Note: the PDK is modified. The flow below ran on IHP SG13G2 with a modified .lib file, in which the cells' delays, pin capacitances and power were randomly rescaled. The results are therefore not those of the original IHP SG13G2. The other PDK files (.lef, .gds, wire RC) are unchanged.

==> src/rtl/wc_stream_sched.sv <==
// wc_stream_sched: stride-2 4-sample window sequencer with credit-controlled result buffering for a Winograd F(2,3) core
// ports: clk/rst (async, active high); in_valid/in_ready/in_data sample stream;
//   core_d/core_vld window issue to core; core_z core result CORE_LAT cycles after core_vld;
//   out_valid/out_ready/out_data/out_last buffered result stream; busy activity flag
module wc_stream_sched #(
  parameter int DW = 10,
  parameter int ROW_LEN = 16,
  parameter int CORE_LAT = 2,
  parameter int OBUF_DEPTH = 4
) (
  input  logic              clk,
  input  logic              rst,
  input  logic              in_valid,
  output logic              in_ready,
  input  logic [DW-1:0]     in_data,
  output logic [4*DW-1:0]   core_d,
  output logic              core_vld,
  input  logic [2*DW-1:0]   core_z,
  output logic              out_valid,
  input  logic              out_ready,
  output logic [2*DW-1:0]   out_data,
  output logic              out_last,
  output logic              busy
);
  localparam int NW = ROW_LEN / 2 - 1;
  localparam int IW = $clog2(NW + 1);
  localparam int AW = $clog2(OBUF_DEPTH);
  localparam int CW = $clog2(OBUF_DEPTH + CORE_LAT + 2);
  typedef enum logic {FILL, STEADY} state_t;
  state_t state;
  logic [1:0] cnt;
  logic phase;
  logic [IW-1:0] widx;
  logic [4*DW-1:0] win;
  logic core_last;
  logic [CORE_LAT-1:0] pv, pl;
  logic [2*DW:0] mem [OBUF_DEPTH];
  logic [AW-1:0] head, tail;
  logic [AW:0] count;
  logic [CW-1:0] inflight;
  logic completes, credit_ok, accept, issue, last, push, pop;
  // the issue strobe itself counts as in flight so a credit is taken the moment a window leaves
  always_comb begin
    inflight = CW'(core_vld);
    for (int i = 0; i < CORE_LAT; i++) inflight = inflight + CW'(pv[i]);
  end
  assign credit_ok = (CW'(count) + inflight) < CW'(OBUF_DEPTH);
  assign completes = state == STEADY ? phase : cnt == 2'd3;
  assign in_ready = !rst && (!completes || credit_ok);
  assign accept = in_valid && in_ready;
  assign issue = accept && completes;
  assign last = widx == IW'(NW - 1);
  assign push = pv[CORE_LAT-1];
  assign pop = out_valid && out_ready;
  assign out_valid = count != '0;
  assign out_data = out_valid ? mem[head][2*DW-1:0] : '0;
  assign out_last = out_valid ? mem[head][2*DW] : 1'b0;
  assign busy = state == STEADY || cnt != 2'd0 || core_vld || |pv || out_valid;
  always_ff @(posedge clk or posedge rst) begin
    if (rst) begin
      state <= FILL;
      cnt <= '0;
      phase <= 1'b0;
      widx <= '0;
      win <= '0;
      core_d <= '0;
      core_vld <= 1'b0;
      core_last <= 1'b0;
      pv <= '0;
      pl <= '0;
      head <= '0;
      tail <= '0;
      count <= '0;
    end else begin
      core_vld <= issue;
      if (issue) begin
        core_d <= {in_data, win[4*DW-1:DW]};
        core_last <= last;
      end
      if (accept) begin
        win <= {in_data, win[4*DW-1:DW]};
        if (issue && last) begin
          state <= FILL;
          cnt <= '0;
          phase <= 1'b0;
          widx <= '0;
        end else if (state == FILL) begin
          cnt <= cnt + 2'd1;
          if (issue) begin
            state <= STEADY;
            phase <= 1'b0;
            widx <= widx + IW'(1);
          end
        end else begin
          phase <= !phase;
          if (issue) widx <= widx + IW'(1);
        end
      end
      pv <= CORE_LAT'({pv, core_vld});
      pl <= CORE_LAT'({pl, core_last});
      if (push) tail <= tail + AW'(1);
      if (pop) head <= head + AW'(1);
      count <= count + (AW+1)'(push) - (AW+1)'(pop);
    end
  end
  always_ff @(posedge clk) if (push) mem[tail] <= {pl[CORE_LAT-1], core_z};
  assert property (@(posedge clk) disable iff (rst) !(push && !pop && count == (AW+1)'(OBUF_DEPTH)));
endmodule
==> config.mk <==
export PLATFORM = ihp-sg13g2
export DESIGN_NAME = wc_stream_sched
export DESIGN_NICKNAME = d
export VERILOG_FILES = /design/src/rtl/wc_stream_sched.sv
export SDC_FILE = /design/constraint.sdc
export NUM_CORES = 1
export LEC_CHECK = 0
export BUFFER_PORTS_ARGS = -buffer_cell sg13g2_buf_2
export CAP_MARGIN = 40
export CORE_UTILIZATION = 36
export CTS_CLUSTER_DIAMETER = 200
export DETAILED_ROUTE_END_ITERATION = 12
export LIB_FILES = /design/modified/sg13g2_stdcell_typ_1p20V_25C.lib
export PLACE_DENSITY = 0.63
export SYNTH_ARGS = -nofsm -noshare
export SYNTH_HDL_FRONTEND = slang
export SYNTH_SLANG_ARGS = --single-unit
==> constraint.sdc <==
create_clock -name clk -period 1.8 [get_ports clk]
set_input_delay 0.36 -clock clk [delete_from_list [all_inputs] [get_ports clk]]
set_output_delay 0.36 -clock clk [all_outputs]
set_load 0.02 [all_outputs]
==> ihp-sg13g2_excerpts/config.mk <==
# Some lines of ihp-sg13g2/config.mk
# The design's config.mk overrides what is set with ?=.
export DONT_USE_CELLS += \
sg13g2_lgcp_1 \
sg13g2_sighold \
sg13g2_slgcp_1 \
sg13g2_dfrbp_2
export IO_PLACER_V ?= Metal2
export IO_PLACER_H ?= Metal3
export CORE_MARGIN ?= 17.5
export PLACE_DENSITY ?= 0.65
export MIN_ROUTING_LAYER    ?= Metal2
export MAX_ROUTING_LAYER    ?= Metal5
==> ihp-sg13g2_excerpts/tech.lef <==
# Some lines of ihp-sg13g2/lef/sg13g2_tech.lef
LAYER Metal2
  TYPE ROUTING ;
  DIRECTION VERTICAL ;
  PITCH 0.48 ;
  WIDTH 0.20 ;
END Metal2
LAYER Metal3
  TYPE ROUTING ;
  DIRECTION HORIZONTAL ;
  PITCH 0.42 ;
  WIDTH 0.20 ;
END Metal3
LAYER Metal4
  TYPE ROUTING ;
  DIRECTION VERTICAL ;
  PITCH 0.48 ;
  WIDTH 0.20 ;
END Metal4
LAYER Metal5
  TYPE ROUTING ;
  DIRECTION HORIZONTAL ;
  PITCH 0.42 ;
  WIDTH 0.20 ;
END Metal5
# Some lines of ihp-sg13g2/lef/sg13g2_stdcell.lef
SITE CoreSite
  CLASS CORE ;
  SIZE 0.48 BY 3.78 ;
END CoreSite
==> ihp-sg13g2_excerpts/setRC.tcl <==
# Some lines of ihp-sg13g2/setRC.tcl
# kohm/um and pF/um, for estimates until the routed wires are extracted.
set_layer_rc -layer Metal2 -resistance 2.53519E-03 -capacitance 1.69121E-04
set_layer_rc -layer Metal3 -resistance 1.54329E-03 -capacitance 1.82832E-04
set_layer_rc -layer Metal4 -resistance 6.31424E-04 -capacitance 1.66454E-04
set_layer_rc -layer Metal5 -resistance 6.84051E-04 -capacitance 8.57431E-05
set_wire_rc -signal -resistance 2.07259E-03 -capacitance 1.73072E-04
set_wire_rc -clock -resistance 2.48603E-03 -capacitance 1.44812E-04
==> ihp-sg13g2_excerpts/modified/cells.lib <==
/* modified .lib (not the original values) */
/* An excerpt, not the whole library; the values are the modified ones that the flow read. Cells:
   for some kinds of gate, the type with the most total area after synthesis of run 1. It also
   covers part of the worst setup path after synthesis of run 1. Delay tables are given for some
   arcs of that path, cut to the rows and columns near its slews and loads. Where several tables fit
   an arc's edges, the slowest sets its delay; tables that set no delay on this path are left out.
   Further tables are examples, with their first few index points only. Everything else is left out.
   */
/* /design/modified/sg13g2_stdcell_typ_1p20V_25C.lib (modified) */
library (sg13g2_stdcell_typ_1p20V_25C) {
  delay_model : table_lookup;
  capacitive_load_unit (1,pf);
  leakage_power_unit : "1pW";
  time_unit : "1ns";
  voltage_unit : "1V";
  nom_voltage : 1.2;
  power_lut_template (POWER_7x7ds1) {
    variable_1 : input_transition_time;
    variable_2 : total_output_net_capacitance;
  }
  lu_table_template (TIMING_DELAY_7x7ds1) {
    variable_1 : input_net_transition;
    variable_2 : total_output_net_capacitance;
  }
  power_lut_template (passive_POWER_7x1ds1) {
    variable_1 : input_transition_time;
  }
  cell (sg13g2_a21o_1) {
    area : 12.7008;
    pin (X) {
      direction : "output";
      function : "((A1*A2)+B1)";
      timing () {
        related_pin : "A2";
        timing_sense : positive_unate;
        timing_type : combinational;
        when : "!B1";
        cell_rise (TIMING_DELAY_7x7ds1) {
          index_1 ("0.0186, 0.0966");
          index_2 ("0.001, 0.0234");
          values ( \
            "0.0660589, 0.121117", \
            "0.0919706, 0.147359" \
          );
        }
      }
    }
    pin (A1) {
      direction : "input";
      capacitance : 0.00271758;
    }
    pin (A2) {
      direction : "input";
      capacitance : 0.00280734;
    }
    pin (B1) {
      direction : "input";
      capacitance : 0.00263163;
    }
  }
  cell (sg13g2_a21oi_1) {
    area : 9.072;
    cell_leakage_power : 49.2251;
    pin (Y) {
      direction : "output";
      function : "!((A1*A2)+B1)";
    }
    pin (A1) {
      direction : "input";
      capacitance : 0.00301392;
    }
    pin (A2) {
      direction : "input";
      capacitance : 0.00304949;
    }
    pin (B1) {
      direction : "input";
      capacitance : 0.00287829;
    }
  }
  cell (sg13g2_a21oi_2) {
    area : 14.5152;
    pin (Y) {
      direction : "output";
      function : "!((A1*A2)+B1)";
      timing () {
        related_pin : "B1";
        timing_sense : negative_unate;
        timing_type : combinational;
        when : "(A1 * !A2)";
        cell_rise (TIMING_DELAY_7x7ds1) {
          index_1 ("0.0966, 0.174");
          index_2 ("0.001, 0.0468");
          values ( \
            "0.0515224, 0.165699", \
            "0.0633117, 0.192141" \
          );
        }
      }
    }
    pin (A1) {
      direction : "input";
      capacitance : 0.00581304;
    }
    pin (A2) {
      direction : "input";
      capacitance : 0.00608028;
    }
    pin (B1) {
      direction : "input";
      capacitance : 0.00564011;
    }
  }
  cell (sg13g2_a22oi_1) {
    area : 10.8486;
    pin (Y) {
      direction : "output";
      function : "!((A1*A2)+(B1*B2))";
      timing () {
        related_pin : "B1";
        timing_sense : negative_unate;
        timing_type : combinational;
        when : "(A1 * !A2)";
        cell_fall (TIMING_DELAY_7x7ds1) {
          index_1 ("0.0186, 0.0966");
          index_2 ("0.001, 0.0234, 0.039");
          values ( \
            "0.0306458, 0.103368, 0.153225", \
            "0.0507576, 0.132425, 0.182862" \
          );
        }
      }
    }
    pin (A1) {
      direction : "input";
      capacitance : 0.00310361;
    }
    pin (A2) {
      direction : "input";
      capacitance : 0.00309569;
    }
    pin (B1) {
      direction : "input";
      capacitance : 0.00303787;
    }
    pin (B2) {
      direction : "input";
      capacitance : 0.00301539;
    }
  }
  cell (sg13g2_and2_1) {
    area : 9.072;
    cell_leakage_power : 75.6855;
    pin (X) {
      direction : "output";
      function : "(A*B)";
      timing () {
        related_pin : "A";
        timing_sense : positive_unate;
        timing_type : combinational;
        cell_rise (TIMING_DELAY_7x7ds1) {
          index_1 ("0.0186, 0.0966, 0.174");
          index_2 ("0.001, 0.0234");
          values ( \
            "0.0391155, 0.0796984", \
            "0.0581074, 0.0992645", \
            "0.0705705, 0.112215" \
          );
        }
      }
      internal_power () {
        related_pin : "B";
        rise_power (POWER_7x7ds1) {
          index_1 ("0.0186, 0.0966");
          index_2 ("0.001, 0.0234");
          values ( \
            "0.00913822, 0.00960888", \
            "0.00884992, 0.00927124" \
          );
        }
      }
    }
    pin (A) {
      direction : "input";
      capacitance : 0.00277139;
    }
    pin (B) {
      direction : "input";
      capacitance : 0.00276437;
    }
  }
  cell (sg13g2_buf_8) {
    area : 23.5872;
    cell_leakage_power : 311.711;
    pin (X) {
      direction : "output";
      function : "A";
      timing () {
        related_pin : "A";
        timing_sense : positive_unate;
        timing_type : combinational;
        cell_rise (TIMING_DELAY_7x7ds1) {
          index_1 ("0.0186, 0.0966");
          index_2 ("0.001, 0.1872");
          values ( \
            "0.0312874, 0.0720782", \
            "0.05246, 0.0939092" \
          );
        }
      }
    }
    pin (A) {
      direction : "input";
      capacitance : 0.00925104;
    }
  }
  cell (sg13g2_dfrbpq_1) {
    area : 48.9888;
    cell_leakage_power : 270.573;
    pin (Q) {
      direction : "output";
      function : "IQ";
      timing () {
        related_pin : "CLK";
        timing_sense : non_unate;
        timing_type : rising_edge;
        cell_rise (TIMING_DELAY_7x7ds1) {
          index_1 ("0.0186, 0.0966, 0.174");
          index_2 ("0.001, 0.0234, 0.039");
          values ( \
            "0.137555, 0.194969, 0.233087", \
            "0.170617, 0.228538, 0.266758", \
            "0.193206, 0.25102, 0.28923" \
          );
        }
      }
    }
    pin (CLK) {
      direction : "input";
      capacitance : 0.00279738;
      internal_power () {
        rise_power (passive_POWER_7x1ds1) {
          index_1 ("0.0186, 0.0966");
          values ( \
            "0.00762229, 0.00735574" \
          );
        }
      }
    }
    pin (D) {
      direction : "input";
      capacitance : 0.00143382;
    }
    pin (RESET_B) {
      direction : "input";
      capacitance : 0.00513753;
    }
    ff (IQ,IQN) {
      clear : "RESET_B'";
      clocked_on : "CLK";
      next_state : "D";
    }
  }
  cell (sg13g2_inv_1) {
    area : 5.4432;
    cell_leakage_power : 32.1316;
    pin (Y) {
      direction : "output";
      function : "!(A)";
      timing () {
        related_pin : "A";
        timing_sense : negative_unate;
        timing_type : combinational;
        cell_rise (TIMING_DELAY_7x7ds1) {
          index_1 ("0.0186, 0.0966");
          index_2 ("0.108, 0.18, 0.3");
          values ( \
            "0.23599, 0.383448, 0.628624", \
            "0.268952, 0.417026, 0.661716" \
          );
        }
      }
    }
    pin (A) {
      direction : "input";
      capacitance : 0.00324022;
    }
  }
  cell (sg13g2_mux2_1) {
    area : 18.144;
    cell_leakage_power : 120.706;
    pin (X) {
      direction : "output";
      function : "(!S*A0)+(S*A1)";
      timing () {
        related_pin : "A0";
        timing_sense : positive_unate;
        timing_type : combinational;
        cell_rise (TIMING_DELAY_7x7ds1) {
          index_1 ("0.0186, 0.0966");
          index_2 ("0.001, 0.0234, 0.039");
          values ( \
            "0.0404365, 0.076582, 0.0993018", \
            "0.0586134, 0.0949291, 0.117698" \
          );
        }
      }
      internal_power () {
        related_pin : "S";
        rise_power (POWER_7x7ds1) {
          index_1 ("0.0186, 0.0966, 0.174");
          index_2 ("0.001, 0.0234");
          values ( \
            "0.0111644, 0.0116326", \
            "0.0110521, 0.0114965", \
            "0.0110137, 0.011371" \
          );
        }
      }
    }
    pin (A0) {
      direction : "input";
      capacitance : 0.00347569;
    }
    pin (A1) {
      direction : "input";
      capacitance : 0.00360576;
    }
    pin (S) {
      direction : "input";
      capacitance : 0.00631289;
    }
  }
  cell (sg13g2_nand2_1) {
    area : 7.2576;
    cell_leakage_power : 38.9979;
    pin (Y) {
      direction : "output";
      function : "!(A*B)";
      timing () {
        related_pin : "A";
        timing_sense : negative_unate;
        timing_type : combinational;
        cell_fall (TIMING_DELAY_7x7ds1) {
          index_1 ("1.263, 2.5074");
          index_2 ("0.001, 0.0234");
          values ( \
            "0.0743205, 0.238344", \
            "0.0996211, 0.321036" \
          );
        }
      }
    }
    pin (A) {
      direction : "input";
      capacitance : 0.00354969;
    }
    pin (B) {
      direction : "input";
      capacitance : 0.00366309;
    }
  }
  cell (sg13g2_nor3_1) {
    area : 9.072;
    cell_leakage_power : 77.0181;
    pin (Y) {
      direction : "output";
      function : "!(A+B+C)";
      timing () {
        related_pin : "A";
        timing_sense : negative_unate;
        timing_type : combinational;
        cell_rise (TIMING_DELAY_7x7ds1) {
          index_1 ("0.0186, 0.0966, 0.174");
          index_2 ("0.001, 0.0234");
          values ( \
            "0.0644839, 0.231506", \
            "0.0859656, 0.254507", \
            "0.0990116, 0.272734" \
          );
        }
      }
    }
    pin (A) {
      direction : "input";
      capacitance : 0.00346263;
    }
    pin (B) {
      direction : "input";
      capacitance : 0.0034756;
    }
    pin (C) {
      direction : "input";
      capacitance : 0.00333357;
    }
  }
  cell (sg13g2_o21ai_1) {
    area : 9.072;
    cell_leakage_power : 65.8528;
    pin (Y) {
      direction : "output";
      function : "!((A1+A2)*B1)";
      timing () {
        related_pin : "A1";
        timing_sense : negative_unate;
        timing_type : combinational;
        cell_rise (TIMING_DELAY_7x7ds1) {
          index_1 ("0.0186, 0.0966");
          index_2 ("0.001, 0.0234, 0.039");
          values ( \
            "0.0387681, 0.129704, 0.191971", \
            "0.055302, 0.148499, 0.21093" \
          );
        }
      }
    }
    pin (A1) {
      direction : "input";
      capacitance : 0.0043493;
    }
    pin (A2) {
      direction : "input";
      capacitance : 0.00430937;
    }
    pin (B1) {
      direction : "input";
      capacitance : 0.00414042;
    }
  }
  cell (sg13g2_or2_1) {
    area : 9.072;
    cell_leakage_power : 88.4691;
    pin (X) {
      direction : "output";
      function : "(A+B)";
      timing () {
        related_pin : "A";
        timing_sense : positive_unate;
        timing_type : combinational;
        cell_rise (TIMING_DELAY_7x7ds1) {
          index_1 ("0.0186, 0.0966");
          index_2 ("0.001, 0.0234");
          values ( \
            "0.0332564, 0.0721812", \
            "0.0551829, 0.0944165" \
          );
        }
      }
    }
    pin (A) {
      direction : "input";
      capacitance : 0.00362906;
    }
    pin (B) {
      direction : "input";
      capacitance : 0.00337677;
    }
  }
  cell (sg13g2_tiehi) {
    area : 7.2576;
    cell_leakage_power : 26.1297;
    pin (L_HI) {
      direction : "output";
      function : "1";
    }
  }
  cell (sg13g2_xnor2_1) {
    area : 14.5152;
    cell_leakage_power : 132.442;
    pin (Y) {
      direction : "output";
      function : "!(A^B)";
      timing () {
        related_pin : "A";
        timing_sense : non_unate;
        timing_type : combinational;
        cell_rise (TIMING_DELAY_7x7ds1) {
          index_1 ("0.0186, 0.0966, 0.174");
          index_2 ("0.001, 0.0234");
          values ( \
            "0.0299179, 0.102528", \
            "0.0450658, 0.120221", \
            "0.054476, 0.135502" \
          );
        }
      }
    }
    pin (A) {
      direction : "input";
      capacitance : 0.00601532;
    }
    pin (B) {
      direction : "input";
      capacitance : 0.00544449;
    }
  }
}
The following results are with the modified .lib, not the original.
# == Use of the excerpt's cells after synthesis of run 1 ==
# synth_cells_by_type
cell,count,total_area_um2
dfrbpq_1,174,8524.1
mux2_1,158,2866.8
and2_1,22,199.6
buf_8,7,165.1
a21oi_1,9,81.6
nand2_1,10,72.6
nor3_1,8,72.6
xnor2_1,5,72.6
o21ai_1,7,63.5
inv_1,9,49.0
a21o_1,3,38.1
a21oi_2,2,29.0
or2_1,3,27.2
a22oi_1,2,21.7
tiehi,1,7.3
other types (17),74,1279.2
all cells,494,13569.8

# == Cell delays on the worst setup path before layout of run 1 ==
# No wires, ideal clock.
# synth_path_start
kind,in2reg
port_arrival_ns,0.3600
# synth_path_arcs
cell,pins,edges,in_slew_ns,load_pF,cell_delay_ns,t_out_ns
inv_1,A to Y,fall to rise,0.0000,0.4669,0.9618,1.3218
nand2_1,A to Y,rise to fall,1.3928,0.0120,0.1608,1.4826
a21oi_2,B1 to Y,fall to rise,0.1403,0.0136,0.0918,1.5744
a21o_1,A2 to X,rise to rise,0.0771,0.0032,0.0909,1.6653
a22oi_1,B1 to Y,rise to fall,0.0232,0.0014,0.0333,1.6986
# synth_capture
t_arrival_ns,1.6986
t_required_ns,1.6860
slack_ns,-0.0126

The following results are with the modified .lib, not the original.
==> key figures, run 1 <==
Run status
  – Outcome: complete, but fails checks
  – Failing checks: fanout limit

Hold path
  – Hold Path Depth: 0
  – Worst Min Path Start: pl[0]
  – HP Class: register to register
  – WHS Endpoint: pl[1]

Floorplan
  – Die W: 229 um
  – Site Rows: 50
  – # Taps: 0
  – Initial Util: 37.1%
  – Core area: about 0.037 sq mm
  – Die H: 229 um
  – Ports: a little under 100
  – Die Area: 0.0525 sq mm

Setup path
  – Max Fanout on Critical Path: 6
  – CP cell instances: buf_1 > o21ai_1 > a21oi_2 > a221oi_1 > nand2_1 > inv_1 > a21oi_1 > buf_2
  – CP endpoint kind: output pin
  – Critical Path Start Type: register
  – WS Path Type: register to output pin
  – Slowest-stage cell, CP: a221oi_1
  – R2r endpoint: core_d[5]
  – Reg2reg start: pv[1]
  – R2R depth: 8
  – CP peak stage delay: roughly 210 ps
  – Critical path arrival: roughly 1000 ps
  – Required @ worst endpoint: between 1000 and 1500 ps
  – Register-to-register setup slack: roughly 520 ps

Run
  – MaxCap Viol Count: 0

Placement
  – Hpwl dp: 17000 um
  – I/O Buffers: 98
  – Placer Congestion: ~0.54
  – Post-placement cell area: 0.0150 sq mm
  – Pre-CTS setup slack: 511 ps

STA
  – Worst Tran Pin Value: 407 ps
  – Final setup violation count: 0
  – Setup TNS: 0 ps
  – Fin Clk Skew: between 20 and 25 ps
  – Final Worst Setup Slack: 412 ps
  – Fin crit share: 77.1%
  – Hold Vio Cnt, Final: 0
  – FMAX: 720 MHz
  – Fin. max-slew vios: 0
  – Slew headroom: between 80% and 90%
  – Tmin final: 1390 ps
  – RSZ-0062 raised after global routing: false
  – Max-fanout violation count: 1

Logic synthesis
  – Syn avg cell area: 27.5 sq um
  – Primary FF master, synth: dfrbpq_1
  – Sequential-to-total area share from yosys stat: 62.8%
  – Yosys cell types: 32
  – Synth Register Bits: 174
  – Syn Inst Count: 494
  – Post-Syn Area: 0.0136 sq mm
  – Yosys warns: 1

Power and ir drop
  – VDD IR max: around 8.6 mV
  – P_leak: 627 nW
  – Pwr dens: just under 900 mW/mm^2

Route
  – Post-DR vias/cell: 5.84
  – Total Wirelength: 23100 um
  – Vias: 4388
  – Post-DRT Antenna Nets: 0
  – Initial drt markers: 117
  – Wirelength per Cell: a little over 30 um
  – Pre-antenna DRT Iters: 4
  – Number of remaining DRC errors: 0

Finish
  – # diodes: 0
  – Final Net Count: 774
  – Syn-to-layout area delta: 22.9%
  – Design area: around 0.017 sq mm
  – # fillers: between 2000 and 2500
  – Most frequent cells in the layout: dfrbpq_1, mux2_1, buf_2
  – Share of layout cells above drive strength 1: 23.0%
  – Post-layout util: a little under half
  – Commonest non-fill, non-tap cell in the layout: dfrbpq_1

Clock tree
  – Reg clk slew, reported paths: 20 ps
  – CTS sink cnt: approximately 170
  – Post-CTS Resized: 0
  – Latest clock arrival within the worst-skew pair: 210 ps
  – Post-CTS setup buffer count: 0
  – CTS tree: done
  – Num CTS Buffers: 49
  – H-tree depth: 5
  – Root Buffer: buf_8
  – Longest Clk Path Bufs: 3
  – CTS Hold Bufs: 0

GRT
  – First-pass GRT wire length: 35400 um
  – GRT Resource Usage Total: 5.90%
  – Pin count of the biggest net entering global routing: 17
  – Vias in the first global route: 4964
  – Overflow after GRT: 0
  – Antenna violations before repair: 0
==> flip-flops by register name, summed over array words and instances, names as in the netlist <==
signal	flops
win	30
pl	2
cnt	2
core_last	1
pv	2
mem	84
state	1
core_d	40
phase	1
tail	2
widx	3
head	2
count	3
core_vld	1
==> worst max path at each step <==
stage / startpoint / end / depth (start not counted)
after floorplan: rst / state / 5
after global placement: pv[1] / core_d[3] / 8
after detailed placement: pv[1] / win[29] / 8
after CTS: pv[1] / in_ready / 8
after global routing: pv[1] / in_ready / 8
final: pv[1] / in_ready / 8
==> per-stage QoR <==
| step | total power, mW | instances | hold slack [ps] |
|---|---|---|---|
| after floorplan | 8.56 | 577 | 161 |
| after global placement | 9.64 | 689 | 163 |
| after detailed placement | 9.79 | 689 | 164 |
| after CTS | 14.6 | 752 | 167 |
| after global routing | 15.1 | 752 | 168 |
| final | 14.5 | 752 | 166 |
==> report_power, final <==
| group | total (mW) | switching, mW | internal (mW) |
|---|---|---|---|
| combinational | 3.77 | 1.44 | 2.34 |
| sequential | 5.94 | 0.764 | 5.18 |
| clock | 4.75 | 1.28 | 3.47 |
==> routing by layer <==
layer	routed length [um]	vias up	track usage, %
Metal5	0	-	0
Metal3	10300	23	9.65
Metal4	125	0	0.0416
Metal2	12700	2007	14.4
Metal1	-	2358	-
==> cell usage after synthesis (4+ instances only) <==
cell type	instances	area (sq um)
nand3_1	4	36.3
mux2_1	158	2870
inv_1	9	49.0
nor3_1	8	72.6
o21ai_1	7	63.5
nand2_1	10	72.6
mux4_1	21	800
nor2_1	5	36.3
and2_1	22	200
buf_8	7	165
a21oi_1	9	81.6
dfrbpq_1	174	8520
xnor2_1	5	72.6
buf_1	22	160
==> cells by family (layout without fill, tap and decap cells) <==
kind of cell,count (synthesis),in the layout,share of synthesized area [%]
compound gates,25,25,1.94
xor+xnor,6,6,0.642
buf+inv,45,220,3.28
flops,174,174,62.8
mux,179,179,27.0
other cells,1,84,0.0535
simple gates,64,64,4.25
==> area by class of cell <==
type / count / area, sq um / area share [%]
Sequential cell: 174 / 8520 / 51.1
Clock buffer: 63 / 1630 / 9.78
Inverter: 11 / 65.3 / 0.392
Timing Repair Buffer: 146 / 1260 / 7.53
Multi-Input combinational cell: 274 / 4590 / 27.5
Tie cell: 84 / 610 / 3.65
==> worst max-delay path, delay by kind of cell (launching register included) <==
family                 cells  cell delay, ps
AOI/OAI and AO/OA          4             380
DFF                        1             180
buffers and inverters      3             180
and+or+nand+nor            1              80
No activity file was read; power rests on OpenSTA's default activity.
==> inputs of run 2 (changes only) <==
--- a/config.mk
+++ b/config.mk
@@ -11,7 +11,7 @@
 export CTS_CLUSTER_DIAMETER = 200
 export DETAILED_ROUTE_END_ITERATION = 12
 export LIB_FILES = /design/modified/sg13g2_stdcell_typ_1p20V_25C.lib
-export PLACE_DENSITY = 0.63
+export PLACE_DENSITY = 0.61
 export SYNTH_ARGS = -nofsm -noshare
 export SYNTH_HDL_FRONTEND = slang
 export SYNTH_SLANG_ARGS = --single-unit
==> constraint.sdc (replaced) <==
create_clock -name clk -period 1.3 [get_ports clk]
set_input_delay 0.26 -clock clk [delete_from_list [all_inputs] [get_ports clk]]
set_output_delay 0.26 -clock clk [all_outputs]
set_load 0.02 [all_outputs]
The following results are with the modified .lib, not the original.
==> run 2 against run 1 <==
Against the previous run:
- the flow still finishes with violations (fanout limit)
- sequential power rose by 38%
- final area up 0.51%
- register-to-register slack got worse by 360 ps
- non-clock buffer count grew 10
- critical path depth decreased by 1
- largest cell class unchanged
- largest power group unchanged
- highest routed layer unchanged
==> key figures, run 2 (synthesized netlist as in run 1, its figures left out) <==
Run status
  – Outcome: complete, but fails checks (unchanged)
  – Failing checks: fanout limit (unchanged)

Route
  – Metal2 WL: 12500 um (was 12700 um)
  – Post-DRT Antenna Nets: 0 (unchanged)
  – Metal4 Wirelength: 153 um (was 125 um)
  – Wirelength per Cell: 30.5 um (was 30.7 um)
  – Metal3 WL: 10500 um (was 10300 um)
  – Vias: 4412 (was 4388)
  – Initial drt markers: 172 (was 117)
  – Number of remaining DRC errors: 0 (unchanged)
  – Pre-antenna DRT Iters: 4 (unchanged)
  – Total Wirelength: 23200 um (was 23100 um)
  – Post-DR vias/cell: 5.79 (was 5.84)

STA
  – Hold Vio Cnt, Final: 0 (unchanged)
  – Tmin final: roughly 1200 ps
  – Fin. max-slew vios: 0 (unchanged)
  – Max-fanout violation count: 1 (unchanged)
  – Fin crit share: 91.7%
  – Final setup violation count: 0 (unchanged)
  – Final Worst Setup Slack: 108 ps (was 412 ps)
  – RSZ-0062 raised after global routing: false (unchanged)
  – Slew headroom: 86.1% (was 83.8%)
  – Worst Tran Pin Value: 349 ps (was 407 ps)
  – Setup TNS: 0 ps (unchanged)
  – FMAX: 839 MHz
  – Fin Clk Skew: 3.39 ps (was 20.3 ps)
  – Hold WS: 165 ps (was 166 ps)

Hold path
  – HP Class: register to register (unchanged)

Power and ir drop
  – Logic pwr share: 26.4% (was 26.1%)
  – Sw Ratio: 24.0% (was 24.1%)
  – Pwr dens: 1200 mW/mm^2 (was 867 mW/mm^2)
  – P_leak: 626 nW (was 627 nW)
  – Clock network power share: 32.8% (was 32.9%)
  – Sw power: 4.82 mW (was 3.48 mW)
  – Cell Int Power: 15.2 mW (was 11.0 mW)
  – Sequential fraction of design power: 40.8% (was 41.1%)
  – VDD IR max: 15.6 mV (was 8.57 mV)
  – Design Power: 20.1 mW (was 14.5 mW)

Finish
  – Final Net Count: 784 (was 774)
  – Share of layout cells above drive strength 1: 23.2% (was 23.0%)
  – Max FFs per register: 84 (unchanged)
  – Post-route insts no fill: 762 (was 752)
  – Largest regs: mem (84), core_d (40), win (30) (unchanged)
  – Most frequent cells in the layout: dfrbpq_1, mux2_1, buf_2 (unchanged)
  – # diodes: 0 (unchanged)
  – Commonest non-fill, non-tap cell in the layout: dfrbpq_1 (unchanged)
  – Top reg by flops: mem (unchanged)
  – Syn-to-layout area delta: 23.5% (was 22.9%)

Setup path
  – Critical path arrival: 930 ps (was 1030 ps)
  – Worst path buffer plus inverter count: 3 (unchanged)
  – CP endpoint kind: output pin (unchanged)
  – CP cell instances: inv_2 > nor3_1 > or4_1 > nand2_1 > inv_1 > a21oi_1 > buf_2 (was buf_1 > o21ai_1 > a21oi_2 > a221oi_1 > nand2_1 > inv_1 > a21oi_1 > buf_2)
  – CP peak stage delay: 220 ps (was 210 ps)
  – Max Fanout on Critical Path: 8 (was 6)
  – Slowest-stage cell, CP: dfrbpq_1 (was a221oi_1)
  – Required @ worst endpoint: 1040 ps (was 1440 ps)
  – Critical Path Start Type: register (unchanged)
  – WS Path Type: register to output pin (unchanged)
  – Crit-path leading delay family: simple AND/OR/NAND/NOR gates (was compound AO/OA/AOI/OAI gates)

GRT
  – GRT Resource Usage Total: 6.06% (was 5.90%)
  – Antenna violations before repair: 0 (unchanged)
  – Pin count of the biggest net entering global routing: 17 (unchanged)
  – First-pass GRT wire length: 36700 um (was 35400 um)
  – Vias in the first global route: 5109 (was 4964)
  – Overflow after GRT: 0 (unchanged)

Placement
  – Pre-CTS setup slack: 146 ps (was 511 ps)
  – Hpwl dp: 17300 um (was 17000 um)
  – Placer Congestion: 0.523 (was 0.536)
  – Dpl cells: 697 (was 689)
  – I/O Buffers: 98 (unchanged)

Floorplan
  – Die H: 229 um (unchanged)
  – Initial Util: 37.1% (unchanged)
  – Core area: 0.0366 sq mm (unchanged)
  – Die Area: 0.0525 sq mm (unchanged)
  – Site Rows: 50 (unchanged)
  – # Taps: 0 (unchanged)
  – Ports: 99 (unchanged)
  – Die W: 229 um (unchanged)

Clock tree
  – CTS sink cnt: 174 (unchanged)
  – CTS Hold Bufs: 0 (unchanged)
  – Latest clock arrival within the worst-skew pair: 200 ps (was 210 ps)
  – CTS tree: done (unchanged)
  – Root Buffer: buf_8 (unchanged)
  – Reg clk slew, reported paths: 10 ps (was 20 ps)
  – H-tree depth: 5 (unchanged)
  – Num CTS Buffers: 49 (unchanged)
  – Longest Clk Path Bufs: 3 (unchanged)

Run
  – MaxCap Viol Count: 0 (unchanged)
## run 2: cell types whose count changed in the layout (fill, tap and decap cells not counted)
cell	delta
inv_1	-1
buf_2	+2
inv_2	+1
buf_4	+1
buf_1	+7
## run 2: routing by layer
metal | vias to the layer above | global-route usage (%) | part of all wire (%)
Metal2 | 2007 | 14.7 | 54
Metal5 | - | 0 | 0
Metal3 | 29 | 9.99 | 45
Metal1 | 2376 | - | -
Metal4 | 0 | 0.0333 | 0.66
## run 2: path summary, 6_finish.rpt
path	from	endpoint	slack, ps	cells past startpoint
max in group asynchronous	rst	tail[0]	650	5
worst max register to register	count[0]	core_d[5]	160	8
worst min-delay path	pl[0]	pl[1]	160	0
worst min register to register	pl[0]	pl[1]	160	0
worst max-delay path	count[0]	in_ready	110	7
min in group asynchronous	rst	core_d[8]	340	3
## run 2: through the flow
step                instance area (sq um)  util, %
global placement                    15100     41.3
global route                        16800     45.9
CTS                                 16700     45.8
finish                              16800     45.9
floorplan                           14200        -
detailed placement                  15100     41.3
## run 2: power groups by stage
stage	Sequential (mW)	Combinational, mW	Clock, mW
floorplan	8.17	3.68	0
global placement	8.14	5.26	0
detailed placement	8.22	5.35	0
CTS	8.22	5.38	6.66
global route	8.41	5.67	6.91
finish	8.18	5.30	6.58
## run 2: worst reg2reg max path, stage by stage, from the launching register on
cell	delay [ps]
dfrbpq_1	220
inv_2	90
nor4_1	150
a221oi_1	70
buf_1	50
a21oi_1	100
buf_1	120
buf_1	140
mux2_1	100
## run 2: what timing repair did
action	CTS	global route
endpoints found under the setup margin	0	1
resized for setup	0	1
setup buffers	0	2
hold endpoints to repair	0	0
## run 2: area by class of cell
type                    count  area [sq um]
repair buffers            156          1340
inverters                  11          67.1
fillers                  2030         19800
flip-flops and latches    174          8520
multi-input cells         274          4590
tie cells                  84           610
clock buffers              63          1630
==> inputs of run 3 (changes only) <==
==> constraint.sdc (replaced) <==
create_clock -name clk -period 1.3 [get_ports clk]
set_input_delay 0.13 -clock clk [delete_from_list [all_inputs] [get_ports clk]]
set_output_delay 0.13 -clock clk [all_outputs]
set_load 0.02 [all_outputs]
The following results are with the modified .lib, not the original.
==> run 3 against run 2 <==
Against the previous run:
- the run still ends with fanout limit unresolved
- final cell count down 0.66%
- sequential cell count unchanged
- clock skew up 0.76 ps
- first-iteration DRC count up 13%
- sequential power about the same
- worst setup slack better by 79 ps
- core utilization down 0.089 points
- global-route usage down 0.13 points
- critical endpoint is now win[25]
==> key figures, run 3 (synthesized netlist as in run 1, its figures left out) <==
GRT
  – Antenna violations before repair: 0 (unchanged)
  – Vias in the first global route: 5009 (was 5109)
  – GRT Resource Usage Total: 5.93% (was 6.06%)
  – Overflow after GRT: 0 (unchanged)
  – Pin count of the biggest net entering global routing: 17 (unchanged)
  – First-pass GRT wire length: 35700 um (was 36700 um)

Route
  – Wirelength per Cell: 30.3 um (was 30.5 um)
  – Post-DR vias/cell: 5.83 (was 5.79)
  – Post-DRT Antenna Nets: 0 (unchanged)
  – Metal3 WL: 10600 um (was 10500 um)
  – Highest routed layer: Metal4 (unchanged)
  – Vias: 4416 (was 4412)
  – Total Wirelength: 23000 um (was 23200 um)
  – Pre-antenna DRT Iters: 4 (unchanged)
  – Metal4 Wirelength: 293 um (was 153 um)
  – Number of remaining DRC errors: 0 (unchanged)
  – Metal2 WL: 12100 um (was 12500 um)
  – Initial drt markers: 195 (was 172)

STA
  – Slew headroom: 86.4% (was 86.1%)
  – Setup TNS: 0 ps (unchanged)
  – Hold Vio Cnt, Final: 0 (unchanged)
  – Final setup violation count: 0 (unchanged)
  – RSZ-0062 raised after global routing: false (unchanged)
  – Tmin final: 1110 ps (was 1190 ps)
  – Final Worst Setup Slack: 187 ps (was 108 ps)
  – Fin. max-slew vios: 0 (unchanged)
  – FMAX: 898 MHz (was 839 MHz)
  – Hold WS: 51.8 ps (was 165 ps)
  – Worst Tran Pin Value: 341 ps (was 349 ps)
  – Max-fanout violation count: 1 (unchanged)
  – Fin Clk Skew: 4.15 ps (was 3.39 ps)
  – Fin crit share: 85.6% (was 91.7%)

Setup path
  – Critical path arrival: 1210 ps (was 930 ps)
  – CP endpoint kind: register (was output pin)
  – Required @ worst endpoint: 1390 ps (was 1040 ps)
  – Max Fanout on Critical Path: 8 (unchanged)
  – WS Path Type: register to register (was register to output pin)
  – R2R depth: 8 (unchanged)
  – Critical Path Start Type: register (unchanged)

Clock tree
  – CTS sink cnt: 174 (unchanged)
  – Root Buffer: buf_8 (unchanged)
  – CTS tree: done (unchanged)
  – Latest clock arrival within the worst-skew pair: 200 ps (about the same)
  – Post-CTS setup buffer count: 0 (unchanged)
  – CTS Hold Bufs: 0 (unchanged)
  – Num CTS Buffers: 49 (unchanged)
  – Reg clk slew, reported paths: 20 ps (was 10 ps)
  – H-tree depth: 5 (unchanged)
  – Post-CTS Resized: 0 (unchanged)
  – Longest Clk Path Bufs: 3 (unchanged)

Power and ir drop
  – VDD IR max: 9.17 mV (was 15.6 mV)
  – P_leak: 625 nW (was 626 nW)
  – Pwr dens: 1200 mW/mm^2 (about the same)

Finish
  – Post-layout util: 45.8% (was 45.9%)
  – Max FFs per register: 84 (unchanged)
  – Post-route insts no fill: 757 (was 762)
  – Final Net Count: 779 (was 784)
  – Share of layout cells above drive strength 1: 23.0% (was 23.2%)
  – Top reg by flops: mem (unchanged)
  – Commonest non-fill, non-tap cell in the layout: dfrbpq_1 (unchanged)
  – Syn-to-layout area delta: 23.3% (was 23.5%)
  – Most frequent cells in the layout: dfrbpq_1, mux2_1, buf_2 (unchanged)
  – # diodes: 0 (unchanged)
  – Largest regs: mem (84), core_d (40), win (30) (unchanged)

Floorplan
  – # Taps: 0 (unchanged)
  – Site Rows: 50 (unchanged)
  – Die H: 229 um (unchanged)
  – Die W: 229 um (unchanged)
  – Die Area: 0.0525 sq mm (unchanged)
  – Ports: 99 (unchanged)
  – Initial Util: 37.1% (unchanged)
  – Core area: 0.0366 sq mm (unchanged)

Hold path
  – Hold Path Depth: 2 (was 0)
  – HP Class: input pin to register (was register to register)

Run
  – MaxCap Viol Count: 0 (unchanged)

Run status
  – Failing checks: fanout limit (unchanged)
  – Outcome: complete, but fails checks (unchanged)

Placement
  – Hpwl dp: 16700 um (was 17300 um)
  – Pre-CTS setup slack: 168 ps (was 146 ps)
  – I/O Buffers: 98 (unchanged)
  – Dpl cells: 694 (was 697)
  – Placer Congestion: 0.524 (was 0.523)
[run 3: cell count changes in the layout (fill, tap and decap cells not counted)]
cell / previous run / this run
buf_2: 120 / 118
buf_4: 2 / 1
inv_1: 7 / 8
buf_8: 33 / 34
inv_2: 4 / 3
buf_1: 48 / 45
[run 3: layout make-up]
cell class / instances / area [sq um]
timing repair buffer: 151 / 1310
sequential: 174 / 8520
inverter: 11 / 65.3
tie: 84 / 610
fill: 2047 / 19800
clock buffer: 63 / 1630
multi-input combinational: 274 / 4590
[run 3: stage by stage]
stage,power (mW),instance area (sq um)
3_5_place_dp,13.5,15100
4_1_cts,20.3,16700
3_3_place_gp,13.4,15100
2_1_floorplan,11.9,14200
5_1_grt,21.0,16700
6_report,20.0,16700
[run 3: report_power, final]
group,internal [mW],switching [mW],total [mW]
Combinational,3.24,1.99,5.23
Sequential,7.17,1.02,8.18
Clock,4.81,1.81,6.62
[run 3: critical path, cell delays in order (launching register included)]
cell and delay [ps]:
dfrbpq_1 200, inv_1 90, nor3_1 60, a221oi_1 200
nand2_1 80, o21ai_1 90, buf_8 60, buf_1 130
mux2_1 100
[run 3: final timing paths]
| kind | from | end | slack (ps) |
|---|---|---|---|
| max reg2reg | pv[1] | win[25] | 190 |
| min reg2reg | pl[0] | pl[1] | 170 |
| min | in_data[6] | win[36] | 50 |
| max in group asynchronous | rst | count[1] | 790 |
| max | pv[1] | win[25] | 190 |
| min in group asynchronous | rst | win[26] | 210 |
[run 3: routing by layer]
layer | global-route usage (%) | up-vias
Metal1 | - | 2358
Metal4 | 0 | 0
Metal2 | 14.2 | 2002
Metal3 | 9.92 | 56
Metal5 | 0 | -
